Note: the PDK is modified. The flow below ran on ASAP7 with modified .lib files, in which the cells' delays, pin capacitances and power were randomly rescaled. The results are therefore not those of the original ASAP7. The other PDK files (.lef, .gds, wire RC) are unchanged.

## config.mk

```make
export PLATFORM = asap7
export DESIGN_NAME = instr_fetch_unit
export DESIGN_NICKNAME = d
export VERILOG_FILES = /design/src/rtl/instr_fetch_unit_pkg.sv /design/src/rtl/instr_fetch_unit_timeout_counter.sv /design/src/rtl/instr_fetch_unit.sv
export SDC_FILE = /design/constraint.sdc
export NUM_CORES = 1
export LEC_CHECK = 0
export BC_NLDM_LIB_FILES = /design/modified/asap7sc7p5t_AO_RVT_FF_nldm_211120.lib /design/modified/asap7sc7p5t_INVBUF_RVT_FF_nldm_220122.lib /design/modified/asap7sc7p5t_OA_RVT_FF_nldm_211120.lib /design/modified/asap7sc7p5t_SIMPLE_RVT_FF_nldm_211120.lib /design/modified/asap7sc7p5t_SEQ_RVT_FF_nldm_220123.lib
export BUFFER_PORTS_ARGS = -buffer_cell BUFx3_ASAP7_75t_R
export CAP_MARGIN = 10
export CELL_PAD_IN_SITES_DETAIL_PLACEMENT = 2
export CELL_PAD_IN_SITES_GLOBAL_PLACEMENT = 2
export CORE_MARGIN = 1.5
export CORE_UTILIZATION = 25
export CORNER = BC
export DETAILED_ROUTE_END_ITERATION = 10
export HOLD_SLACK_MARGIN = 12.0
export PLACE_DENSITY = 0.68
export SYNTH_ARGS = -nofsm -noshare
export SYNTH_HDL_FRONTEND = slang
export SYNTH_SLANG_ARGS = --single-unit
```

## constraint.sdc

```tcl
# times in ps, capacitances in fF
create_clock -name clk -period 280 [get_ports clk]
set_input_delay 56 -clock clk [delete_from_list [all_inputs] [get_ports clk]]
set_output_delay 56 -clock clk [all_outputs]
set_load 1 [all_outputs]
```

## src/rtl/instr_fetch_unit_pkg.sv

```systemverilog
// Shared types and constants for the instruction fetch stage.
package instr_fetch_unit_pkg;

    localparam int IFU_XLEN = 32;

    typedef enum logic [1:0] {
        ST_IDLE  = 2'd0,
        ST_WAIT  = 2'd1,
        ST_HOLD  = 2'd2,
        ST_FAULT = 2'd3
    } fetch_state_e;

    localparam logic [1:0] FC_NONE     = 2'b00;
    localparam logic [1:0] FC_MISALIGN = 2'b01;
    localparam logic [1:0] FC_BUSERR   = 2'b10;
    localparam logic [1:0] FC_TIMEOUT  = 2'b11;

endpackage

```

## src/rtl/instr_fetch_unit_timeout_counter.sv

```systemverilog
// Counts WAIT cycles without a response; expire_o flags the cycle whose
// increment would reach TIMEOUT_CYCLES.
module instr_fetch_unit_timeout_counter #(
    parameter int TIMEOUT_CYCLES = 255
) (
    input  logic clk,
    input  logic resetn,
    input  logic clear_i,
    input  logic enable_i,
    output logic expire_o
);

    localparam logic [7:0] LAST = 8'(TIMEOUT_CYCLES - 1);

    logic [7:0] count_q;
    logic [7:0] count_d;

    always_comb begin
        count_d = count_q;
        if (clear_i) begin
            count_d = 8'd0;
        end else if (enable_i) begin
            count_d = count_q + 8'd1;
        end
    end

    always_ff @(posedge clk) begin
        if (!resetn) begin
            count_q <= 8'd0;
        end else begin
            count_q <= count_d;
        end
    end

    assign expire_o = (count_q == LAST);

endmodule

```

## src/rtl/instr_fetch_unit.sv

```systemverilog
// Fetch stage: one aligned imem read per request, valid/ready hand-off to
// decode, PC+4 write pulse on success, sticky fault on misalign/error/timeout.
module instr_fetch_unit
    import instr_fetch_unit_pkg::*;
#(
    parameter int XLEN           = IFU_XLEN,
    parameter int TIMEOUT_CYCLES = 255
) (
    input  logic            clk,
    input  logic            resetn,
    input  logic [XLEN-1:0] pc_i,
    input  logic            fetch_start_i,
    input  logic            flush_i,
    output logic            imem_req_o,
    output logic [XLEN-1:0] imem_addr_o,
    input  logic            imem_rvalid_i,
    input  logic [XLEN-1:0] imem_rdata_i,
    input  logic            imem_err_i,
    output logic [XLEN-1:0] instr_o,
    output logic [XLEN-1:0] instr_pc_o,
    output logic            instr_valid_o,
    input  logic            instr_ready_i,
    output logic            pc_write_o,
    output logic [XLEN-1:0] pc_next_o,
    output logic            fault_o,
    output logic [1:0]      fault_cause_o,
    input  logic            fault_clear_i,
    output fetch_state_e    dbg_state_o
);

    // Handshake: instr_o/instr_pc_o are held stable while instr_valid_o is
    // high; the word transfers on a cycle where instr_valid_o && instr_ready_i.

    fetch_state_e    state_q, state_d;
    logic            req_q, req_d;
    logic [XLEN-1:0] addr_q, addr_d;
    logic [XLEN-1:0] instr_q, instr_d;
    logic [XLEN-1:0] ipc_q, ipc_d;
    logic            valid_q, valid_d;
    logic            pcw_q, pcw_d;
    logic [XLEN-1:0] pcn_q, pcn_d;
    logic            fault_q, fault_d;
    logic [1:0]      cause_q, cause_d;
    logic            drop_q, drop_d;

    logic cnt_clear;
    logic cnt_en;
    logic cnt_expire;
    logic try_issue;

    instr_fetch_unit_timeout_counter #(
        .TIMEOUT_CYCLES(TIMEOUT_CYCLES)
    ) u_timeout (
        .clk      (clk),
        .resetn   (resetn),
        .clear_i  (cnt_clear),
        .enable_i (cnt_en),
        .expire_o (cnt_expire)
    );

    always_comb begin
        state_d   = state_q;
        req_d     = req_q;
        addr_d    = addr_q;
        instr_d   = instr_q;
        ipc_d     = ipc_q;
        valid_d   = valid_q;
        pcw_d     = 1'b0;
        pcn_d     = pcn_q;
        fault_d   = fault_q;
        cause_d   = cause_q;
        drop_d    = drop_q;
        cnt_clear = 1'b0;
        cnt_en    = 1'b0;
        try_issue = 1'b0;

        case (state_q)
            ST_IDLE: try_issue = fetch_start_i;
            ST_WAIT: begin
                if (imem_rvalid_i) begin
                    req_d  = 1'b0;
                    drop_d = 1'b0;
                    if (imem_err_i) begin
                        fault_d = 1'b1;
                        cause_d = FC_BUSERR;
                        state_d = ST_FAULT;
                    end else if (drop_q || flush_i) begin
                        state_d = ST_IDLE;
                    end else begin
                        instr_d = imem_rdata_i;
                        ipc_d   = addr_q;
                        valid_d = 1'b1;
                        pcw_d   = 1'b1;
                        pcn_d   = addr_q + XLEN'(4);
                        state_d = ST_HOLD;
                    end
                end else if (cnt_expire) begin
                    req_d   = 1'b0;
                    drop_d  = 1'b0;
                    fault_d = 1'b1;
                    cause_d = FC_TIMEOUT;
                    state_d = ST_FAULT;
                end else begin
                    // A flush never abandons the bus request; it only marks
                    // the eventual response for discard.
                    cnt_en = 1'b1;
                    if (flush_i) begin
                        drop_d = 1'b1;
                    end
                end
            end
            ST_HOLD: begin
                if (flush_i) begin
                    valid_d = 1'b0;
                    state_d = ST_IDLE;
                end else if (instr_ready_i) begin
                    valid_d   = 1'b0;
                    state_d   = ST_IDLE;
                    try_issue = fetch_start_i;
                end
            end
            ST_FAULT: begin
                if (fault_clear_i) begin
                    fault_d = 1'b0;
                    cause_d = FC_NONE;
                    state_d = ST_IDLE;
                end
            end
            default: state_d = ST_IDLE;
        endcase

        if (try_issue) begin
            if (pc_i[1:0] == 2'b00) begin
                addr_d    = pc_i;
                req_d     = 1'b1;
                cnt_clear = 1'b1;
                state_d   = ST_WAIT;
            end else begin
                fault_d = 1'b1;
                cause_d = FC_MISALIGN;
                state_d = ST_FAULT;
            end
        end
    end

    always_ff @(posedge clk) begin
        if (!resetn) begin
            state_q <= ST_IDLE;
            req_q   <= 1'b0;
            addr_q  <= '0;
            instr_q <= '0;
            ipc_q   <= '0;
            valid_q <= 1'b0;
            pcw_q   <= 1'b0;
            pcn_q   <= '0;
            fault_q <= 1'b0;
            cause_q <= FC_NONE;
            drop_q  <= 1'b0;
        end else begin
            state_q <= state_d;
            req_q   <= req_d;
            addr_q  <= addr_d;
            instr_q <= instr_d;
            ipc_q   <= ipc_d;
            valid_q <= valid_d;
            pcw_q   <= pcw_d;
            pcn_q   <= pcn_d;
            fault_q <= fault_d;
            cause_q <= cause_d;
            drop_q  <= drop_d;
        end
    end

    assign imem_req_o    = req_q;
    assign imem_addr_o   = addr_q;
    assign instr_o       = instr_q;
    assign instr_pc_o    = ipc_q;
    assign instr_valid_o = valid_q;
    assign pc_write_o    = pcw_q;
    assign pc_next_o     = pcn_q;
    assign fault_o       = fault_q;
    assign fault_cause_o = cause_q;
    assign dbg_state_o   = state_q;

endmodule

```

## asap7_excerpts/config.mk

```make
# Excerpt of asap7/config.mk
# The design's config.mk overrides what is set with ?=.
export DONT_USE_CELLS          = *x1p*_ASAP7* *xp*_ASAP7*
export DONT_USE_CELLS          += SDF* ICG*
export IO_PLACER_H             ?= M4
export IO_PLACER_V             ?= M5
export PLACE_DENSITY ?= 0.60
export MIN_ROUTING_LAYER       ?= M2
export MIN_CLK_ROUTING_LAYER   ?= M4
export MAX_ROUTING_LAYER       ?= M7
```

## asap7_excerpts/tech.lef

```lef
# Excerpt of asap7/lef/asap7_tech_1x_201209.lef
LAYER M2
  TYPE ROUTING ;
  DIRECTION HORIZONTAL ;
  WIDTH 0.018 ;
  PITCH 0.045 0.036 ;
END M2
LAYER M3
  TYPE ROUTING ;
  DIRECTION VERTICAL ;
  PITCH 0.036 ;
  WIDTH 0.018 ;
END M3
LAYER M4
  TYPE ROUTING ;
  DIRECTION HORIZONTAL ;
  PITCH 0.048 ;
  WIDTH 0.024 ;
END M4
LAYER M5
  TYPE ROUTING ;
  DIRECTION VERTICAL ;
  PITCH 0.048 ;
  WIDTH 0.024 ;
END M5
LAYER M6
  TYPE ROUTING ;
  DIRECTION HORIZONTAL ;
  PITCH 0.064 ;
  WIDTH 0.032 ;
END M6
LAYER M7
  TYPE ROUTING ;
  DIRECTION VERTICAL ;
  PITCH 0.064 ;
  WIDTH 0.032 ;
  TYPE ROUTING ;
  DIRECTION VERTICAL ;
END M7
# Excerpt of asap7/lef/asap7sc7p5t_28_R_1x_220121a.lef
SITE asap7sc7p5t
  CLASS CORE ;
  SIZE 0.054 BY 0.270 ;
END asap7sc7p5t
```

## asap7_excerpts/setRC.tcl

```tcl
# Excerpt of asap7/setRC.tcl
# kohm/um and fF/um, for estimates until the routed wires are extracted.
set_layer_rc -layer M2 -resistance 4.62311E-02 -capacitance 1.84542E-01
set_layer_rc -layer M3 -resistance 3.63251E-02 -capacitance 1.53955E-01
set_layer_rc -layer M4 -resistance 2.03083E-02 -capacitance 1.89434E-01
set_layer_rc -layer M5 -resistance 1.93005E-02 -capacitance 1.71593E-01
set_layer_rc -layer M6 -resistance 1.18619E-02 -capacitance 1.76146E-01
set_layer_rc -layer M7 -resistance 1.25311E-02 -capacitance 1.47030E-01
set_wire_rc -signal -resistance 3.23151E-02 -capacitance 1.73323E-01
set_wire_rc -clock -resistance 5.13971E-02 -capacitance 1.44549E-01
```

## asap7_excerpts/modified/cells.lib

```liberty
/* modified .lib (not the original values) */
/* Excerpt of the modified library that the flow read. It holds, for a selection of cell families,
   the type with the most total area after synthesis (run 1). Some cells of the worst setup path
   after layout (run 1) are included. Delay tables are given for some arcs of that path, cut to the
   rows and columns near its slews and loads. Further tables are examples, with their first few
   index points only. Units and nominal conditions, the same in each file, are given once. Other
   cells, attributes and tables are omitted. */
/* /design/modified/asap7sc7p5t_AO_RVT_FF_nldm_211120.lib (modified) */
library (asap7sc7p5t_AO_RVT_FF_nldm_211120) {
  delay_model : table_lookup;
  capacitive_load_unit (1,ff);
  leakage_power_unit : "1pW";
  time_unit : "1ps";
  voltage_unit : "1V";
  input_threshold_pct_fall : 50;
  input_threshold_pct_rise : 50;
  nom_voltage : 0.77;
  output_threshold_pct_fall : 50;
  output_threshold_pct_rise : 50;
  slew_lower_threshold_pct_fall : 10;
  slew_lower_threshold_pct_rise : 10;
  slew_upper_threshold_pct_fall : 90;
  slew_upper_threshold_pct_rise : 90;
  lu_table_template (delay_template_7x7_x1) {
    variable_1 : input_net_transition;
    variable_2 : total_output_net_capacitance;
  }
  cell (AO21x1_ASAP7_75t_R) {
    area : 0.08748;
    leakage_power () {
      value : 191.095;
    }
    pin (Y) {
      direction : output;
      function : "(A1 * A2) + (B)";
    }
    pin (A1) {
      direction : input;
      capacitance : 0.669609;
    }
    pin (A2) {
      direction : input;
      capacitance : 0.684907;
    }
    pin (B) {
      direction : input;
      capacitance : 0.68522;
    }
  }
  cell (AO21x2_ASAP7_75t_R) {
    area : 0.10206;
    pin (Y) {
      direction : output;
      function : "(A1 * A2) + (B)";
      timing () {
        related_pin : "A1";
        timing_sense : positive_unate;
        timing_type : combinational;
        cell_fall (delay_template_7x7_x1) {
          index_1 ("5, 10, 20");
          index_2 ("1.44, 2.88");
          values ( \
            "12.0503, 13.7687", \
            "13.0186, 14.7344", \
            "15.2161, 16.9022" \
          );
        }
      }
    }
    pin (A1) {
      direction : input;
      capacitance : 0.669206;
    }
    pin (A2) {
      direction : input;
      capacitance : 0.686403;
    }
    pin (B) {
      direction : input;
      capacitance : 0.686676;
    }
  }
}
/* /design/modified/asap7sc7p5t_INVBUF_RVT_FF_nldm_220122.lib (modified) */
library (asap7sc7p5t_INVBUF_RVT_FF_nldm_211120) {
  lu_table_template (delay_template_7x7_x1) {
    variable_1 : input_net_transition;
    variable_2 : total_output_net_capacitance;
  }
  power_lut_template (power_template_7x7_x1) {
    variable_1 : input_transition_time;
    variable_2 : total_output_net_capacitance;
  }
  cell (BUFx2_ASAP7_75t_R) {
    area : 0.0729;
    leakage_power () {
      value : 137.426;
    }
    pin (Y) {
      direction : output;
      function : "A";
      timing () {
        related_pin : "A";
        timing_sense : positive_unate;
        timing_type : combinational;
        cell_rise (delay_template_7x7_x1) {
          index_1 ("5, 10");
          index_2 ("1.44, 2.88, 5.76");
          values ( \
            "7.6998, 9.08748, 11.5481", \
            "8.625, 10.0091, 12.4713" \
          );
        }
      }
    }
    pin (A) {
      direction : input;
      capacitance : 0.55396;
    }
  }
  cell (INVx1_ASAP7_75t_R) {
    area : 0.04374;
    leakage_power () {
      value : 52.8382;
    }
    pin (Y) {
      direction : output;
      function : "!A";
      timing () {
        related_pin : "A";
        timing_sense : negative_unate;
        timing_type : combinational;
        cell_rise (delay_template_7x7_x1) {
          index_1 ("5, 10");
          index_2 ("0.72, 1.44, 2.88");
          values ( \
            "2.88291, 3.9791, 6.12562", \
            "3.70332, 4.91255, 7.04939" \
          );
        }
      }
      internal_power () {
        related_pin : "A";
        rise_power (power_template_7x7_x1) {
          index_1 ("5, 10");
          index_2 ("0.72, 1.44");
          values ( \
            "0.210754, 0.217057", \
            "0.20292, 0.206713" \
          );
        }
      }
    }
    pin (A) {
      direction : input;
      capacitance : 0.615344;
    }
  }
}
/* /design/modified/asap7sc7p5t_OA_RVT_FF_nldm_211120.lib (modified) */
library (asap7sc7p5t_OA_RVT_FF_nldm_211120) {
  lu_table_template (delay_template_7x7_x1) {
    variable_1 : input_net_transition;
    variable_2 : total_output_net_capacitance;
  }
  power_lut_template (power_template_7x7_x1) {
    variable_1 : input_transition_time;
    variable_2 : total_output_net_capacitance;
  }
  cell (OA211x2_ASAP7_75t_R) {
    area : 0.11664;
    leakage_power () {
      value : 199.963;
    }
    pin (Y) {
      direction : output;
      function : "(A1 * B * C) + (A2 * B * C)";
      timing () {
        related_pin : "A1";
        timing_sense : positive_unate;
        timing_type : combinational;
        cell_rise (delay_template_7x7_x1) {
          index_1 ("5, 10");
          index_2 ("1.44, 2.88");
          values ( \
            "16.6487, 19.1294", \
            "17.8697, 20.268" \
          );
        }
      }
      internal_power () {
        related_pin : "C";
        when : "(!A1 * A2 * B)";
        rise_power (power_template_7x7_x1) {
          index_1 ("5, 10");
          index_2 ("1.44, 2.88");
          values ( \
            "0.408762, 0.419448", \
            "0.404971, 0.415296" \
          );
        }
      }
    }
    pin (A1) {
      direction : input;
      capacitance : 0.541166;
    }
    pin (A2) {
      direction : input;
      capacitance : 0.570419;
    }
    pin (B) {
      direction : input;
      capacitance : 0.437017;
    }
    pin (C) {
      direction : input;
      capacitance : 0.447261;
    }
  }
}
/* /design/modified/asap7sc7p5t_SIMPLE_RVT_FF_nldm_211120.lib (modified) */
library (asap7sc7p5t_SIMPLE_RVT_FF_nldm_250407) {
  lu_table_template (delay_template_7x7) {
    variable_1 : input_net_transition;
    variable_2 : total_output_net_capacitance;
  }
  cell (AND3x1_ASAP7_75t_R) {
    area : 0.08748;
    cell_leakage_power : 97.3683;
    leakage_power () {
      value : 97.3683;
    }
    pin (Y) {
      direction : output;
      function : "(A * B * C)";
      timing () {
        related_pin : "A";
        timing_sense : positive_unate;
        timing_type : combinational;
        cell_rise (delay_template_7x7) {
          index_1 ("5, 10, 20");
          index_2 ("0.72, 1.44");
          values ( \
            "9.29995, 10.8114", \
            "10.0414, 11.5444", \
            "11.511, 13.022" \
          );
        }
      }
    }
    pin (A) {
      direction : input;
      capacitance : 0.574923;
    }
    pin (B) {
      direction : input;
      capacitance : 0.538953;
    }
    pin (C) {
      direction : input;
      capacitance : 0.567967;
    }
  }
  cell (NAND2x1_ASAP7_75t_R) {
    area : 0.08748;
    cell_leakage_power : 108.804;
    leakage_power () {
      value : 108.804;
    }
    pin (Y) {
      direction : output;
      function : "(!A) + (!B)";
      timing () {
        related_pin : "A";
        timing_sense : negative_unate;
        timing_type : combinational;
        cell_rise (delay_template_7x7) {
          index_1 ("5, 10");
          index_2 ("0.72, 1.44, 2.88");
          values ( \
            "4.03257, 5.07374, 7.09764", \
            "4.88487, 5.93226, 7.96994" \
          );
        }
      }
    }
    pin (A) {
      direction : input;
      capacitance : 0.873974;
    }
    pin (B) {
      direction : input;
      capacitance : 0.875246;
    }
  }
  cell (NOR2x1_ASAP7_75t_R) {
    area : 0.08748;
    cell_leakage_power : 87.6172;
    leakage_power () {
      value : 87.6172;
    }
    pin (Y) {
      direction : output;
      function : "(!A * !B)";
      timing () {
        related_pin : "A";
        timing_sense : negative_unate;
        timing_type : combinational;
        cell_rise (delay_template_7x7) {
          index_1 ("5, 10");
          index_2 ("0.72, 1.44");
          values ( \
            "5.28561, 6.75721", \
            "6.23502, 7.75359" \
          );
        }
      }
    }
    pin (A) {
      direction : input;
      capacitance : 0.904235;
    }
    pin (B) {
      direction : input;
      capacitance : 0.916478;
    }
  }
  cell (OR2x2_ASAP7_75t_R) {
    area : 0.08748;
    pin (Y) {
      direction : output;
      function : "(A) + (B)";
      timing () {
        related_pin : "B";
        timing_sense : positive_unate;
        timing_type : combinational;
        cell_fall (delay_template_7x7) {
          index_1 ("20, 40, 80, 160");
          index_2 ("1.44, 2.88, 5.76");
          values ( \
            "19.2928, 21.56, 25.3814", \
            "23.5809, 25.9308, 29.8223", \
            "29.5006, 31.9687, 35.9557", \
            "37.7108, 40.426, 44.6075" \
          );
        }
      }
    }
    pin (A) {
      direction : input;
      capacitance : 0.591343;
    }
    pin (B) {
      direction : input;
      capacitance : 0.589203;
    }
  }
  cell (OR3x1_ASAP7_75t_R) {
    area : 0.08748;
    cell_leakage_power : 155.806;
    leakage_power () {
      value : 155.806;
    }
    pin (Y) {
      direction : output;
      function : "(A) + (B) + (C)";
    }
    pin (A) {
      direction : input;
      capacitance : 0.673306;
    }
    pin (B) {
      direction : input;
      capacitance : 0.631583;
    }
    pin (C) {
      direction : input;
      capacitance : 0.665656;
    }
  }
  cell (OR4x1_ASAP7_75t_R) {
    area : 0.10206;
    pin (Y) {
      direction : output;
      function : "(A) + (B) + (C) + (D)";
      timing () {
        related_pin : "A";
        timing_sense : positive_unate;
        timing_type : combinational;
        cell_fall (delay_template_7x7) {
          index_1 ("10, 20, 40");
          index_2 ("0.72, 1.44");
          values ( \
            "21.1567, 23.8339", \
            "23.672, 26.3363", \
            "28.208, 30.9662" \
          );
        }
      }
      timing () {
        related_pin : "D";
        timing_sense : positive_unate;
        timing_type : combinational;
        cell_fall (delay_template_7x7) {
          index_1 ("40, 80");
          index_2 ("5.76, 11.52, 23.04");
          values ( \
            "42.6363, 55.7952, 80.8425", \
            "46.1477, 59.5188, 84.6652" \
          );
        }
      }
    }
    pin (A) {
      direction : input;
      capacitance : 0.676638;
    }
    pin (B) {
      direction : input;
      capacitance : 0.632054;
    }
    pin (C) {
      direction : input;
      capacitance : 0.630704;
    }
    pin (D) {
      direction : input;
      capacitance : 0.649356;
    }
  }
  cell (OR5x1_ASAP7_75t_R) {
    area : 0.11664;
    pin (Y) {
      direction : output;
      function : "(A) + (B) + (C) + (D) + (E)";
      timing () {
        related_pin : "E";
        timing_sense : positive_unate;
        timing_type : combinational;
        cell_fall (delay_template_7x7) {
          index_1 ("10, 20, 40");
          index_2 ("5.76, 11.52");
          values ( \
            "45.7263, 59.4276", \
            "47.0627, 60.7645", \
            "49.3221, 63.0312" \
          );
        }
      }
    }
    pin (A) {
      direction : input;
      capacitance : 0.58436;
    }
    pin (B) {
      direction : input;
      capacitance : 0.538152;
    }
    pin (C) {
      direction : input;
      capacitance : 0.536088;
    }
    pin (D) {
      direction : input;
      capacitance : 0.536506;
    }
    pin (E) {
      direction : input;
      capacitance : 0.578498;
    }
  }
  cell (XNOR2x2_ASAP7_75t_R) {
    area : 0.16038;
    cell_leakage_power : 327.254;
    leakage_power () {
      value : 327.254;
    }
    pin (Y) {
      direction : output;
      function : "(A * B) + (!A * !B)";
      timing () {
        related_pin : "A";
        timing_sense : non_unate;
        timing_type : combinational;
        cell_rise (delay_template_7x7) {
          index_1 ("5, 10, 20");
          index_2 ("1.44, 2.88");
          values ( \
            "20.7353, 23.0027", \
            "21.8907, 24.1635", \
            "23.9129, 26.1828" \
          );
        }
      }
    }
    pin (A) {
      direction : input;
      capacitance : 0.822502;
    }
    pin (B) {
      direction : input;
      capacitance : 0.770898;
    }
  }
}
/* /design/modified/asap7sc7p5t_SEQ_RVT_FF_nldm_220123.lib (modified) */
library (asap7sc7p5t_SEQ_RVT_FF_nldm_220123) {
  lu_table_template (delay_template_7x7) {
    variable_1 : input_net_transition;
    variable_2 : total_output_net_capacitance;
  }
  power_lut_template (passive_power_template_7x1) {
    variable_1 : input_transition_time;
  }
  cell (DFFHQNx1_ASAP7_75t_R) {
    area : 0.2916;
    leakage_power () {
      value : 272.763;
    }
    pin (QN) {
      direction : output;
      function : "IQN";
      timing () {
        related_pin : "CLK";
        timing_sense : non_unate;
        timing_type : rising_edge;
        cell_fall (delay_template_7x7) {
          index_1 ("5, 10");
          index_2 ("1.44, 2.88");
          values ( \
            "31.4943, 36.5776", \
            "32.839, 37.9236" \
          );
        }
      }
    }
    pin (CLK) {
      direction : input;
      capacitance : 0.485469;
      internal_power () {
        when : "(!D * !QN)";
        fall_power (passive_power_template_7x1) {
          index_1 ("5, 10, 20");
          values ( \
            "1.08761, 1.07883, 1.07101" \
          );
        }
      }
    }
    pin (D) {
      direction : input;
      capacitance : 0.577855;
    }
    ff (IQN,IQNN) {
      clocked_on : "CLK";
      next_state : "!D";
    }
  }
}
```

Results with the modified .lib:
* Word level (Yosys, flattened, before mapping)
Index checks and enable logic that the tools add are counted.
Operators by class: add/sub/neg operators 2, eq/ne operators 11, multiplexer cells 47, bitwise logic cells 5, reductions and logical operators 13
Operator list (count):
- 32-bit by 3-bit adder with 32-bit output (second input constant) | 1
- 2-bit 2-to-1 mux | 15
- 1-bit 2-to-1 mux | 27
- 8-bit by 1-bit adder with 8-bit output (second input constant) | 1
- 8-bit == test (second input constant) | 1
- 4-bit inequality test (second input constant) | 2
- 4-bit AND reduction | 2
- 2-bit inequality test (second input constant) | 3
- 3-bit inequality test (second input constant) | 2
- 1-bit case mux with 2 select lines | 3
- 2-bit case mux with 3 select lines | 1
- 1-bit NOT | 5
- 5-bit AND reduction | 1
- 2-bit == test (second input constant) | 2
- 2-bit zero test | 2
- 2-bit case mux with 2 select lines | 1
- 2-bit AND reduction | 2
- 4-bit nonzero test | 1
- 4-bit OR reduction | 1
- 3-bit nonzero test | 1
- 2-bit by 1-bit == test with 1-bit output (second input constant) | 1
- 2-bit nonzero test | 1
- 2-bit OR reduction | 1
- 1-bit logical OR | 1
Storage, ports and cells: bits in registers 145, output and inout port bits 136, logic and storage cells 90

* Longest topological paths before layout
Gate-level depths: netlist (run 1).
word-level depth 6, mapped depth 8, gate-level depth less buffers 5

* Hierarchy
Synthesis (run 1) repeated with hierarchy kept, for this count alone.
Second synthesis, totals: cells, all modules 749, area total of the unflattened synthesis 93.735 um2
By module, submodules not included:
- instr_fetch_unit | times used 1, cells each 712, area each 88.646 um2, sequential area each 39.366 um2
- instr_fetch_unit_timeout_counter | times used 1, cells each 37, area each 5.088 um2, sequential area each 2.333 um2

* Worst setup path after synthesis (run 1)
OpenSTA, ideal clock, no wires.
kind register to register, start register addr_q[11] (netlist: imem_addr_o[11]), end register pcn_q[19] (netlist: pc_next_o[19]), arrival time 163.7 ps, data required time 272.4 ps, path slack 108.6 ps, stages on the path, launching flop included 6, buffers on the path 0, period minus slack after synthesis 171.4 ps, cells stage by stage DFFHQNx1 OR4x1 OR5x1 OR3x1 XNOR2x1 OA211x2
Between the ends: longest elaborated chain between the ends 1
Ends and longest elaborated chain:
- start, declared | RTL line instr_fetch_unit.sv:36 | logic [XLEN-1:0] addr_q, addr_d;
- start signal, assigned | RTL line instr_fetch_unit.sv:162 | addr_q <= addr_d;
- 32-bit by 3-bit adder with 32-bit output | RTL line instr_fetch_unit.sv:94 | pcn_d = addr_q + XLEN'(4);
- end signal, assigned | RTL line instr_fetch_unit.sv:167 | pcn_q <= pcn_d;
- end, declared | RTL line instr_fetch_unit.sv:41 | logic [XLEN-1:0] pcn_q, pcn_d;
No other way between the ends. A chain may end at the register's enable or synchronous reset.

* Worst setup path after layout (run 1)
start register addr_q[6] (netlist: imem_addr_o[6]), end register pcn_q[30] (netlist: pc_next_o[30])
Same word-level chain as after synthesis.

* Use of the excerpt's cells after synthesis (run 1)
Cells by type:
- DFFHQNx1 | count 143, total area 41.699 um2
- OA211x2 | count 105, total area 12.247 um2
- INVx1 | count 144, total area 6.299 um2
- OR3x1 | count 67, total area 5.861 um2
- AO21x1 | count 45, total area 3.937 um2
- BUFx2 | count 54, total area 3.937 um2
- OR2x2 | count 42, total area 3.674 um2
- AND3x1 | count 25, total area 2.187 um2
- OR4x1 | count 16, total area 1.633 um2
- NAND2x1 | count 16, total area 1.400 um2
- OR5x1 | count 7, total area 0.816 um2
- XNOR2x2 | count 5, total area 0.802 um2
- NOR2x1 | count 6, total area 0.525 um2
- AO21x2 | count 1, total area 0.102 um2
- other types (16) | count 85, total area 9.287 um2
- all cells | count 761, total area 94.406 um2

* Worst setup path after layout (run 1), arc by arc
With extracted wires. A load is pins plus wire; the timer also models wire resistance, so a delay can differ from the table's value at that load.
Start of the path: kind register to register, launch clock arrival 36.7 ps
Arcs:
- DFFHQNx1 | timing arc CLK -> QN, edge in and out rise -> fall, wire delay to the input 0.0 ps, slew at the input 8.7 ps, fanout 3, load capacitance 2.81 fF, arc delay 37.2 ps, arrival at the output 73.9 ps
- OR5x1 | timing arc E -> Y, edge in and out fall -> fall, wire delay to the input 0.2 ps, slew at the input 21.7 ps, fanout 11, load capacitance 9.32 fF, arc delay 54.0 ps, arrival at the output 128.1 ps
- OR4x1 | timing arc D -> Y, edge in and out fall -> fall, wire delay to the input 3.6 ps, slew at the input 55.3 ps, fanout 8, load capacitance 8.31 fF, arc delay 48.4 ps, arrival at the output 180.1 ps
- OR2x2 | timing arc B -> Y, edge in and out fall -> fall, wire delay to the input 2.6 ps, slew at the input 48.1 ps, fanout 4, load capacitance 3.02 fF, arc delay 27.3 ps, arrival at the output 209.9 ps
- OR4x1 | timing arc A -> Y, edge in and out fall -> fall, wire delay to the input 0.2 ps, slew at the input 12.3 ps, fanout 1, load capacitance 0.75 fF, arc delay 21.8 ps, arrival at the output 231.9 ps
- AO21x2 | timing arc A1 -> Y, edge in and out fall -> fall, wire delay to the input 0.1 ps, slew at the input 10.0 ps, fanout 1, load capacitance 0.68 fF, arc delay 12.1 ps, arrival at the output 244.1 ps
At the end point: arrival time 244.2 ps, data required time 311.3 ps, path slack 67.1 ps

Results with the modified .lib:
==> results of run 1 <==
==> state kept, by name, summed over array words and instances (netlist names), 2 cells and up <==
signal and cells:
pc_next_o 30, instr_o 32, imem_addr_o 32, instr_pc_o 32
dbg_state_o 2, fault_cause_o 2, u_timeout.count_q 8
==> where the power goes <==
group | switching, W | internal [W]
Sequential | 0.0000454 | 0.00129
Combinational | 0.000202 | 0.000283
Clock | 0.000311 | 0.000562
Total | 0.000559 | 0.00214
==> routing by layer <==
layer,part of all wire (%),vias to the layer above
M1,-,2935
M2,42,4212
M3,44,379
M4,7.8,146
M5,5.7,2
M6,0,0
M7,0,-
==> critical path, stage by stage (launching register included) <==
cell      delay (ps)
DFFHQNx1          37
OR5x1             54
OR4x1             48
OR2x2             27
OR4x1             22
AO21x2            12
==> cells by family after synthesis <==
group / count (synthesis)
buffers and inverters: 200
AOI/OAI and AO/OA: 195
xor gates and xnor gates: 9
and+or+nand+nor: 214
DFF: 143
==> cells in the mapped netlist (2+ instances only) <==
cell,n
AOI21x1,8
OR3x1,67
INVx1,144
DFFHQNx1,143
OR4x1,16
BUFx3,2
NOR2x1,6
AO32x1,3
OA211x2,105
XNOR2x2,5
AND5x1,4
OR5x1,7
NAND2x1,16
OA21x2,18
OR2x2,42
AND3x1,25
AND2x2,24
BUFx2,54
OAI21x1,10
AND4x1,6
XOR2x2,3
AO21x1,45
==> metrics by stage <==
step	total power, W	hold WS [ps]	utilization [%]	setup slack (ps)
6_report	0.002698	30.76	32.12	67.14
5_1_grt	0.002760	32.65	32.12	61.64
4_1_cts	0.002720	31.31	32.12	70.95
3_5_place_dp	0.001855	30.93	30.57	73.35
3_3_place_gp	0.001853	30.83	30.57	73.90
2_1_floorplan	0.001707	30.04	-	108.6
==> final timing paths <==
path                               startpoint                          end  slack (ps)  cells after the start
setup reg to reg  imem_addr_o[6]$_SDFFE_PN0P_   pc_next_o[30]$_SDFFE_PN0P_          67                      5
hold reg to reg   imem_addr_o[1]$_SDFFE_PN0P_  imem_addr_o[1]$_SDFFE_PN0P_          31                      2
hold / removal    imem_addr_o[1]$_SDFFE_PN0P_  imem_addr_o[1]$_SDFFE_PN0P_          31                      2
setup / recovery  imem_addr_o[6]$_SDFFE_PN0P_   pc_next_o[30]$_SDFFE_PN0P_          67                      5
==> layout make-up <==
class	instances	area, um^2	share of cell area, %
timing repair buffer	218	19.19	16.08
clock buffer	25	5.365	4.495
sequential	143	41.70	34.94
clock inverter	5	0.3645	0.3054
multi-input combinational	418	42.30	35.44
inverter	144	6.299	5.277
tap	142	4.141	3.469
==> run_results.csv, run 1 <==
group,metric,value,unit
routing,via_per_inst,7.008,
logic_synthesis,synth_fa_ha_area_share,0,%
placed_design,portBuffers,207,
routing,wl_m4,238,um
grt,grt_max_degree,83,
logic_synthesis,ys.flop_type,"DFFHQNx1",
sta,tns,0,ps
grt,grt-ovfl-total,0,
sta,finalHoldViolations,0,
routing,dr.pass1.iters,3,
sta,relSlewSlack,56.82,%
final_layout,final_common_cell,"BUFx3",
grt,m2_usage,16.06,%
grt,grt_pass1_wl,4487,um
final_layout,layout_common_cells,"216 x BUFx3, 144 x INVx1, 143 x DFFHQNx1",
grt,gr-usage-m3,13.46,%
setup_path,cp-end-kind,"flip-flop",
clock_network,clock_latency,37,ps
logic_synthesis,yosys.area.top_type,"DFFHQNx1",
floorplan,core.rowCount,71,
sta,finalCriticalPeriod,212.9,ps
power,p_per_area,22610,nW/um^2
worst_hold_path,hp-class,"reg -> reg",
logic_synthesis,synth_cells,761,
grt,grt_pass1_vias,7380,
grt,gr-max-usage-layer,"M2",
final_layout,antennaDiodeCount,0,
sta,fin_skew,3.511,ps
clock_network,cts_tree,"done",
logic_synthesis,yosys.area.top_type_share,44.17,%
final_layout,drive_gt1_share,46.90,%
logic_synthesis,synth_comb_area_leader,"compound AO/OA/AOI/OAI gates",
routing,final_antenna_net_count,0,
logic_synthesis,ys_seq_elements,143,
floorplan,fp.coreArea,371.6,um^2
routing,wire_per_inst,2.773,um
run_status,status,"finished, final reports clean",
sta,finalCritPeriodShare,76.02,%
logic_synthesis,yosys.area_share.simple,20.59,%
placed_design,hpwl,2272,um
routing,vias,7674,
clock_network,postCtsHoldBufs,0,
logic_synthesis,async_reset_ff_share,0,%
clock_network,postCtsSetupBuffers,0,
sta,setup_viol,0,
logic_synthesis,syn_area_per_cell,0.1241,um^2
sta,rsz0062_at_grt,"false",
power,vdd_drop_max,4.920,mV
logic_synthesis,synth_cell_types,30,
flow_run,cap_violations,0,
clock_network,path_clk_slew,9,ps
clock_network,cts-root-buf,"BUFx4",
routing,drcViolationCount,0,
clock_network,cts_buffers,17,
clock_network,cts_resized,0,
power,power.leakage,154.1,nW
logic_synthesis,synth_compound_area_share,22.67,%
sta,worstMarginPinSlew,138.2,ps
setup_path,cp.arrival,244,ps
setup_path,path_class,"reg -> reg",
final_layout,final_cells,1095,
grt,grtUsagem4,3.284,%
sta,drv_slew,0,
setup_path,cp_max_fo,11,
setup_path,required,311,ps
clock_network,cts.path.max_buffers,2,
logic_synthesis,post_synth_instance_area,94.41,um^2
final_layout,final_area,119.4,um^2
logic_synthesis,synthesis.nets,833,
routing,wl_m2,1278,um
final_layout,fillers,2106,
logic_synthesis,synth_xor_area_share,1.544,%
routing,wirelength,3036,um
logic_synthesis,synth_warnings,1,
final_layout,area_growth,26.42,%
floorplan,start_util,25.40,%
routing,drtIter0Drc,136,
placed_design,gp_congestion,0.5343,
floorplan,die_area,503.2,um^2
setup_path,worstSetupStartpointType,"flip-flop",
placed_design,placed_area,113.6,um^2
final_layout,fin_nets,1014,
clock_network,cts_sinks,143,
grt,grt.total_usage,7.235,%
sta,max_freq,4698,MHz
floorplan,die_h,22.43,um
clock_network,cts_max_level,4,
logic_synthesis,seq_area_frac_synth,44.17,%
placed_design,dpl.cell_count,1065,
logic_synthesis,synth_area_leaders,"DFFHQNx1 44%, OA211x2 13%, INVx1 6.7%",
routing,dr_wl_m3,1345,um
floorplan,die_x,22.43,um
floorplan,ios,208,
No activity file was read; power rests on OpenSTA's default activity.
==> inputs of run 2 (changes only) <==
Settings changed: PLACE_DENSITY 0.68 to 0.71.
Clock period 280 ps to 190 ps, I/O delays scaled along.
Results with the modified .lib:
==> run_results.csv, run 2 (synthesis gave the netlist of run 1 again) <==
group,metric,value,unit
run_status,status,"finished, final reports clean",
floorplan,die_h,22.43,um
placed_design,gp_congestion,0.5412,
grt,grt_pass1_wl,4546,um
setup_path,worstSetupStartpointType,"flip-flop",
routing,wire_per_inst,2.741,um
clock_network,postCtsSetupBuffers,0,
power,p_per_area,32260,nW/um^2
setup_path,cp_slowest_stage_delay,43,ps
final_layout,antennaDiodeCount,0,
power,switchingPower,0.0009084,W
setup_path,path_class,"reg -> reg",
grt,grt_pass1_vias,7534,
sta,max_freq,5637,MHz
floorplan,fp.coreArea,371.6,um^2
setup_path,r2r_slack,13,ps
floorplan,start_util,25.40,%
sta,worstMarginPinSlew,77.84,ps
floorplan,die_area,503.2,um^2
setup_path,rr_endpoint,"pc_next_o[19]$_SDFFE_PN0P_",
final_layout,final_common_cell,"BUFx3",
clock_network,cts_sinks,143,
clock_network,cts.path.max_buffers,2,
sta,drv_slew,0,
sta,finalCritPeriodShare,93.38,%
routing,vias,7923,
setup_path,cp_common_cell,"OR5x1",
clock_network,cts_max_level,4,
grt,grt.total_usage,7.312,%
worst_hold_path,hold_end,"drop_q$_SDFFE_PN0P_",
setup_path,cp-end-kind,"flip-flop",
routing,wirelength,3078,um
grt,grt_max_degree,43,
power,seq_power_share,49.5,%
clock_network,cts_resized,0,
routing,dr.pass1.iters,4,
setup_path,r2r_start,"imem_addr_o[4]$_SDFFE_PN0P_",
clock_network,cts-root-buf,"BUFx4",
worst_hold_path,min_path_cells,4,
sta,fin_skew,3.312,ps
setup_path,cp.arrival,210,ps
clock_network,path_clk_slew,8,ps
placed_design,portBuffers,207,
setup_path,worst-path-buf-inv,0,
routing,final_antenna_net_count,0,
grt,grt-ovfl-total,0,
power,vdd_drop_max,8.386,mV
sta,rsz0062_at_grt,"false",
setup_path,critPathSlowestCell,"OR5x1",
setup_path,cp_max_fo,6,
floorplan,core.rowCount,71,
sta,whs,19.48,ps
power,sw_frac_of_total,23.05,%
clock_network,clock_latency,37,ps
sta,relSlewSlack,75.68,%
setup_path,cpLargestDelayFamily,"simple AND/OR/NAND/NOR gates",
sta,tns,0,ps
floorplan,ios,208,
placed_design,hpwl,2322,um
setup_path,cp_cell_sequence,"OR5x1 > OR5x1 > OR3x1 > XNOR2x1 > OA211x2",
final_layout,layout_common_cells,"242 x BUFx3, 144 x INVx1, 143 x DFFHQNx1",
setup_path,required,223,ps
final_layout,area_growth,29.40,%
power,p_clk_share,31.1,%
clock_network,cts_tree,"done",
clock_network,cts_buffers,17,
setup_path,r2r_cells,5,
power,p_int,0.003033,W
floorplan,die_x,22.43,um
worst_hold_path,hp-class,"in -> reg",
flow_run,cap_violations,0,
sta,finalCriticalPeriod,177.4,ps
setup_path,startpoint,"imem_addr_o[4]$_SDFFE_PN0P_",
power,p_comb_share,19.4,%
sta,finalHoldViolations,0,
clock_network,postCtsHoldBufs,0,
power,power.leakage,158.4,nW
worst_hold_path,hp-start,"flush_i",
routing,drtIter0Drc,143,
routing,drcViolationCount,0,
sta,setup_viol,0,
final_layout,drive_gt1_share,48.42,%
routing,via_per_inst,7.055,
final_layout,fin_nets,1040,
## run 2: cell types whose count changed in the layout (fill, tap and decap cells not counted), sizes merged
cell / previous run / this run
BUF: 243 / 263
INV: 149 / 153
CKINVDC: 0 / 4
## run 2: per-stage QoR
stage	worst slack [ps]	std cells	power (W)	instance area, um^2	utilization (%)
2_1_floorplan	18.65	761	0.002515	94.41	-
3_3_place_gp	12.77	1091	0.002757	115.9	31.19
3_5_place_dp	11.82	1091	0.002760	115.9	31.19
4_1_cts	12.42	1123	0.003970	122.2	32.87
5_1_grt	9.378	1123	0.004029	122.2	32.87
6_report	12.59	1123	0.003941	122.2	32.87
## run 2: layer usage
layer | GRT usage [%] | routed length [um] | vias up
M7 | 0 | 0 | -
M6 | 0 | 0 | 0
M5 | 3.211 | 191 | 0
M4 | 2.956 | 250 | 160
M3 | 13.29 | 1352 | 424
M2 | 16.55 | 1283 | 4351
M1 | - | - | 2988
## run 2: area by class of cell
class | instances | area (um^2)
Clock buffer | 19 | 4.010
Clock inverter | 13 | 2.260
Fill cell | 2106 | 249.5
Inverter | 144 | 6.299
Multi-Input combinational cell | 418 | 42.30
Sequential cell | 143 | 41.70
Tap cell | 142 | 4.141
Timing Repair Buffer | 244 | 21.46
## run 2: tightest hold or removal path: cells and delay by family
kind	cells	cell delay (ps)
buffers and inverters	2	14
and+or+nand+nor	1	7
AOI/OAI and AO/OA	1	6
## run 2: worst max-delay path by stage
stage | depth (start not counted) | to
3_3_place_gp | 5 | pc_next_o[19]$_SDFFE_PN0P_
5_1_grt | 6 | pc_next_o[21]$_SDFFE_PN0P_
3_5_place_dp | 5 | pc_next_o[19]$_SDFFE_PN0P_
6_report | 5 | pc_next_o[19]$_SDFFE_PN0P_
4_1_cts | 5 | pc_next_o[19]$_SDFFE_PN0P_
2_1_floorplan | 5 | pc_next_o[19]$_SDFFE_PN0P_
## run 2: power by group through the flow
stage               Combinational (W)  Sequential [W]  Clock (W)
finish                       0.000763         0.00195    0.00123
CTS                          0.000771         0.00196    0.00124
floorplan                    0.000534         0.00198          0
detailed placement           0.000768         0.00199          0
global route                 0.000799         0.00195    0.00128
global placement             0.000767         0.00199          0
==> inputs of run 3 (changes only) <==
Settings changed: MAX_ROUTING_LAYER set to M5.
Results with the modified .lib:
==> run_results.csv, run 3 (synthesis gave the netlist of run 1 again) <==
group,metric,value,unit
worst_hold_path,min_path_cells,4,
routing,via_per_inst,6.968,
routing,drtIter0Drc,119,
power,p_per_area,33620,nW/um^2
sta,finalCritPeriodShare,94.00,%
grt,grt_pass1_vias,7494,
worst_hold_path,hp-class,"in -> reg",
placed_design,gp_congestion,0.5859,
power,power.leakage,159.9,nW
routing,wirelength,3082,um
grt,grt-ovfl-total,0,
floorplan,start_util,25.40,%
grt,grt.total_usage,9.523,%
routing,wire_per_inst,2.747,um
setup_path,cp_max_fo,6,
floorplan,ios,208,
power,sw_frac_of_total,20.68,%
setup_path,cp-end-kind,"flip-flop",
setup_path,cp_common_cell,"OR5x1",
clock_network,path_clk_slew,7,ps
power,p_int,0.003263,W
sta,drv_slew,0,
final_layout,final_common_cell,"BUFx3",
sta,finalCriticalPeriod,178.6,ps
sta,worstMarginPinSlew,62.13,ps
power,vdd_drop_max,7.408,mV
setup_path,cp.arrival,209,ps
sta,rsz0062_at_grt,"false",
clock_network,cts_buffers,17,
flow_run,cap_violations,0,
final_layout,antennaDiodeCount,0,
clock_network,cts_tree,"done",
power,switchingPower,0.0008509,W
routing,vias,7818,
final_layout,fillers,2134,
setup_path,required,221,ps
clock_network,cts_sinks,143,
power,p_comb_share,18.5,%
final_layout,area_growth,29.62,%
sta,fin_skew,2.569,ps
setup_path,cp_cell_sequence,"OR5x1 > OR5x1 > OR3x1 > XNOR2x1 > OA211x2",
clock_network,postCtsHoldBufs,0,
final_layout,drive_gt1_share,48.37,%
grt,grt_max_degree,43,
setup_path,rr_endpoint,"pc_next_o[19]$_SDFFE_PN0P_",
sta,setup_viol,0,
clock_network,cts-root-buf,"BUFx4",
final_layout,layout_common_cells,"241 x BUFx3, 144 x INVx1, 143 x DFFHQNx1",
routing,dr.pass1.iters,4,
setup_path,r2r_start,"imem_addr_o[4]$_SDFFE_PN0P_",
sta,whs,20.84,ps
clock_network,cts_max_level,4,
setup_path,critPathSlowestCell,"OR5x1",
sta,finalHoldViolations,0,
clock_network,clock_latency,36,ps
setup_path,r2r_cells,5,
worst_hold_path,hold_end,"drop_q$_SDFFE_PN0P_",
routing,final_antenna_net_count,0,
grt,grt_pass1_wl,4526,um
setup_path,cp_slowest_stage_delay,43,ps
setup_path,path_class,"reg -> reg",
clock_network,cts.path.max_buffers,2,
setup_path,r2r_slack,11,ps
placed_design,portBuffers,207,
sta,max_freq,5599,MHz
final_layout,postLayoutCoreUtil,32.93,%
routing,drcViolationCount,0,
floorplan,die_h,22.43,um
power,p_clk_share,34.0,%
floorplan,die_x,22.43,um
clock_network,postCtsSetupBuffers,0,
run_status,status,"finished, final reports clean",
power,seq_power_share,47.5,%
floorplan,core.rowCount,71,
sta,tns,0,ps
final_layout,fin_nets,1039,
worst_hold_path,hp-start,"flush_i",
placed_design,hpwl,2304,um
clock_network,cts_resized,0,
sta,relSlewSlack,80.58,%
setup_path,worstSetupStartpointType,"flip-flop",
floorplan,fp.coreArea,371.6,um^2
floorplan,die_area,503.2,um^2
## run 3: cell types whose count changed in the layout (fill, tap and decap cells not counted), sizes merged
cell	change
INV	-5
BUF	+7
CKINVDC	-3
## run 3: metal layers
metal	global-route usage [%]	vias up	share of wire [%]	routed length (um)
M7	-	-	0	0
M6	-	0	0	0
M5	2.887	0	5.4	167
M3	13.55	377	44	1363
M2	16.72	4302	43	1331
M4	2.780	152	7.1	219
M1	-	2987	-	-
## run 3: worst max path at each step
| stage | start | cells past startpoint | slack (ps) | end |
|---|---|---|---|---|
| floorplan | imem_addr_o[11]$_SDFFE_PN0P_ | 5 | 19 | pc_next_o[19]$_SDFFE_PN0P_ |
| global placement | imem_addr_o[2]$_SDFFE_PN0P_ | 5 | 12 | pc_next_o[19]$_SDFFE_PN0P_ |
| detailed placement | imem_addr_o[4]$_SDFFE_PN0P_ | 5 | 10 | pc_next_o[19]$_SDFFE_PN0P_ |
| CTS | imem_addr_o[4]$_SDFFE_PN0P_ | 5 | 11 | pc_next_o[19]$_SDFFE_PN0P_ |
| global route | imem_addr_o[4]$_SDFFE_PN0P_ | 5 | 8 | pc_next_o[19]$_SDFFE_PN0P_ |
| finish | imem_addr_o[4]$_SDFFE_PN0P_ | 5 | 11 | pc_next_o[19]$_SDFFE_PN0P_ |
## run 3: through the flow
stage               std cells  instance area, um^2  setup WS (ps)  total power [W]
floorplan                 761                94.41          18.65         0.002515
global placement         1090                115.8          12.33         0.002755
detailed placement       1090                115.8          10.37         0.002759
CTS                      1122                122.4          10.97         0.004148
global route             1122                122.4          8.089         0.004208
finish                   1122                122.4          11.41         0.004114
## run 3: layout make-up
class	instances	area, um^2	area share [%]
clock buffer	27	5.847	4.778
clock inverter	5	0.7144	0.5838
inverter	144	6.299	5.147
multi-input combinational	418	42.30	34.56
sequential	143	41.70	34.08
tap	142	4.141	3.384
timing repair buffer	243	21.37	17.47
## run 3: critical path: cells and delay by family (launching register included)
family                    cells  cell delay (ps)
AOI/OAI and AO/OA             1               19
xor gates and xnor gates      1               16
DFF                           1               34
and+or+nand+nor               3              104
## run 3: power by group through the flow
| stage | Clock (W) | Sequential (W) | Combinational [W] |
|---|---|---|---|
| floorplan | 0 | 0.00198 | 0.000534 |
| global placement | 0 | 0.00199 | 0.000765 |
| detailed placement | 0 | 0.00199 | 0.000769 |
| CTS | 0.00142 | 0.00196 | 0.000771 |
| global route | 0.00145 | 0.00196 | 0.000798 |
| finish | 0.00140 | 0.00196 | 0.000761 |
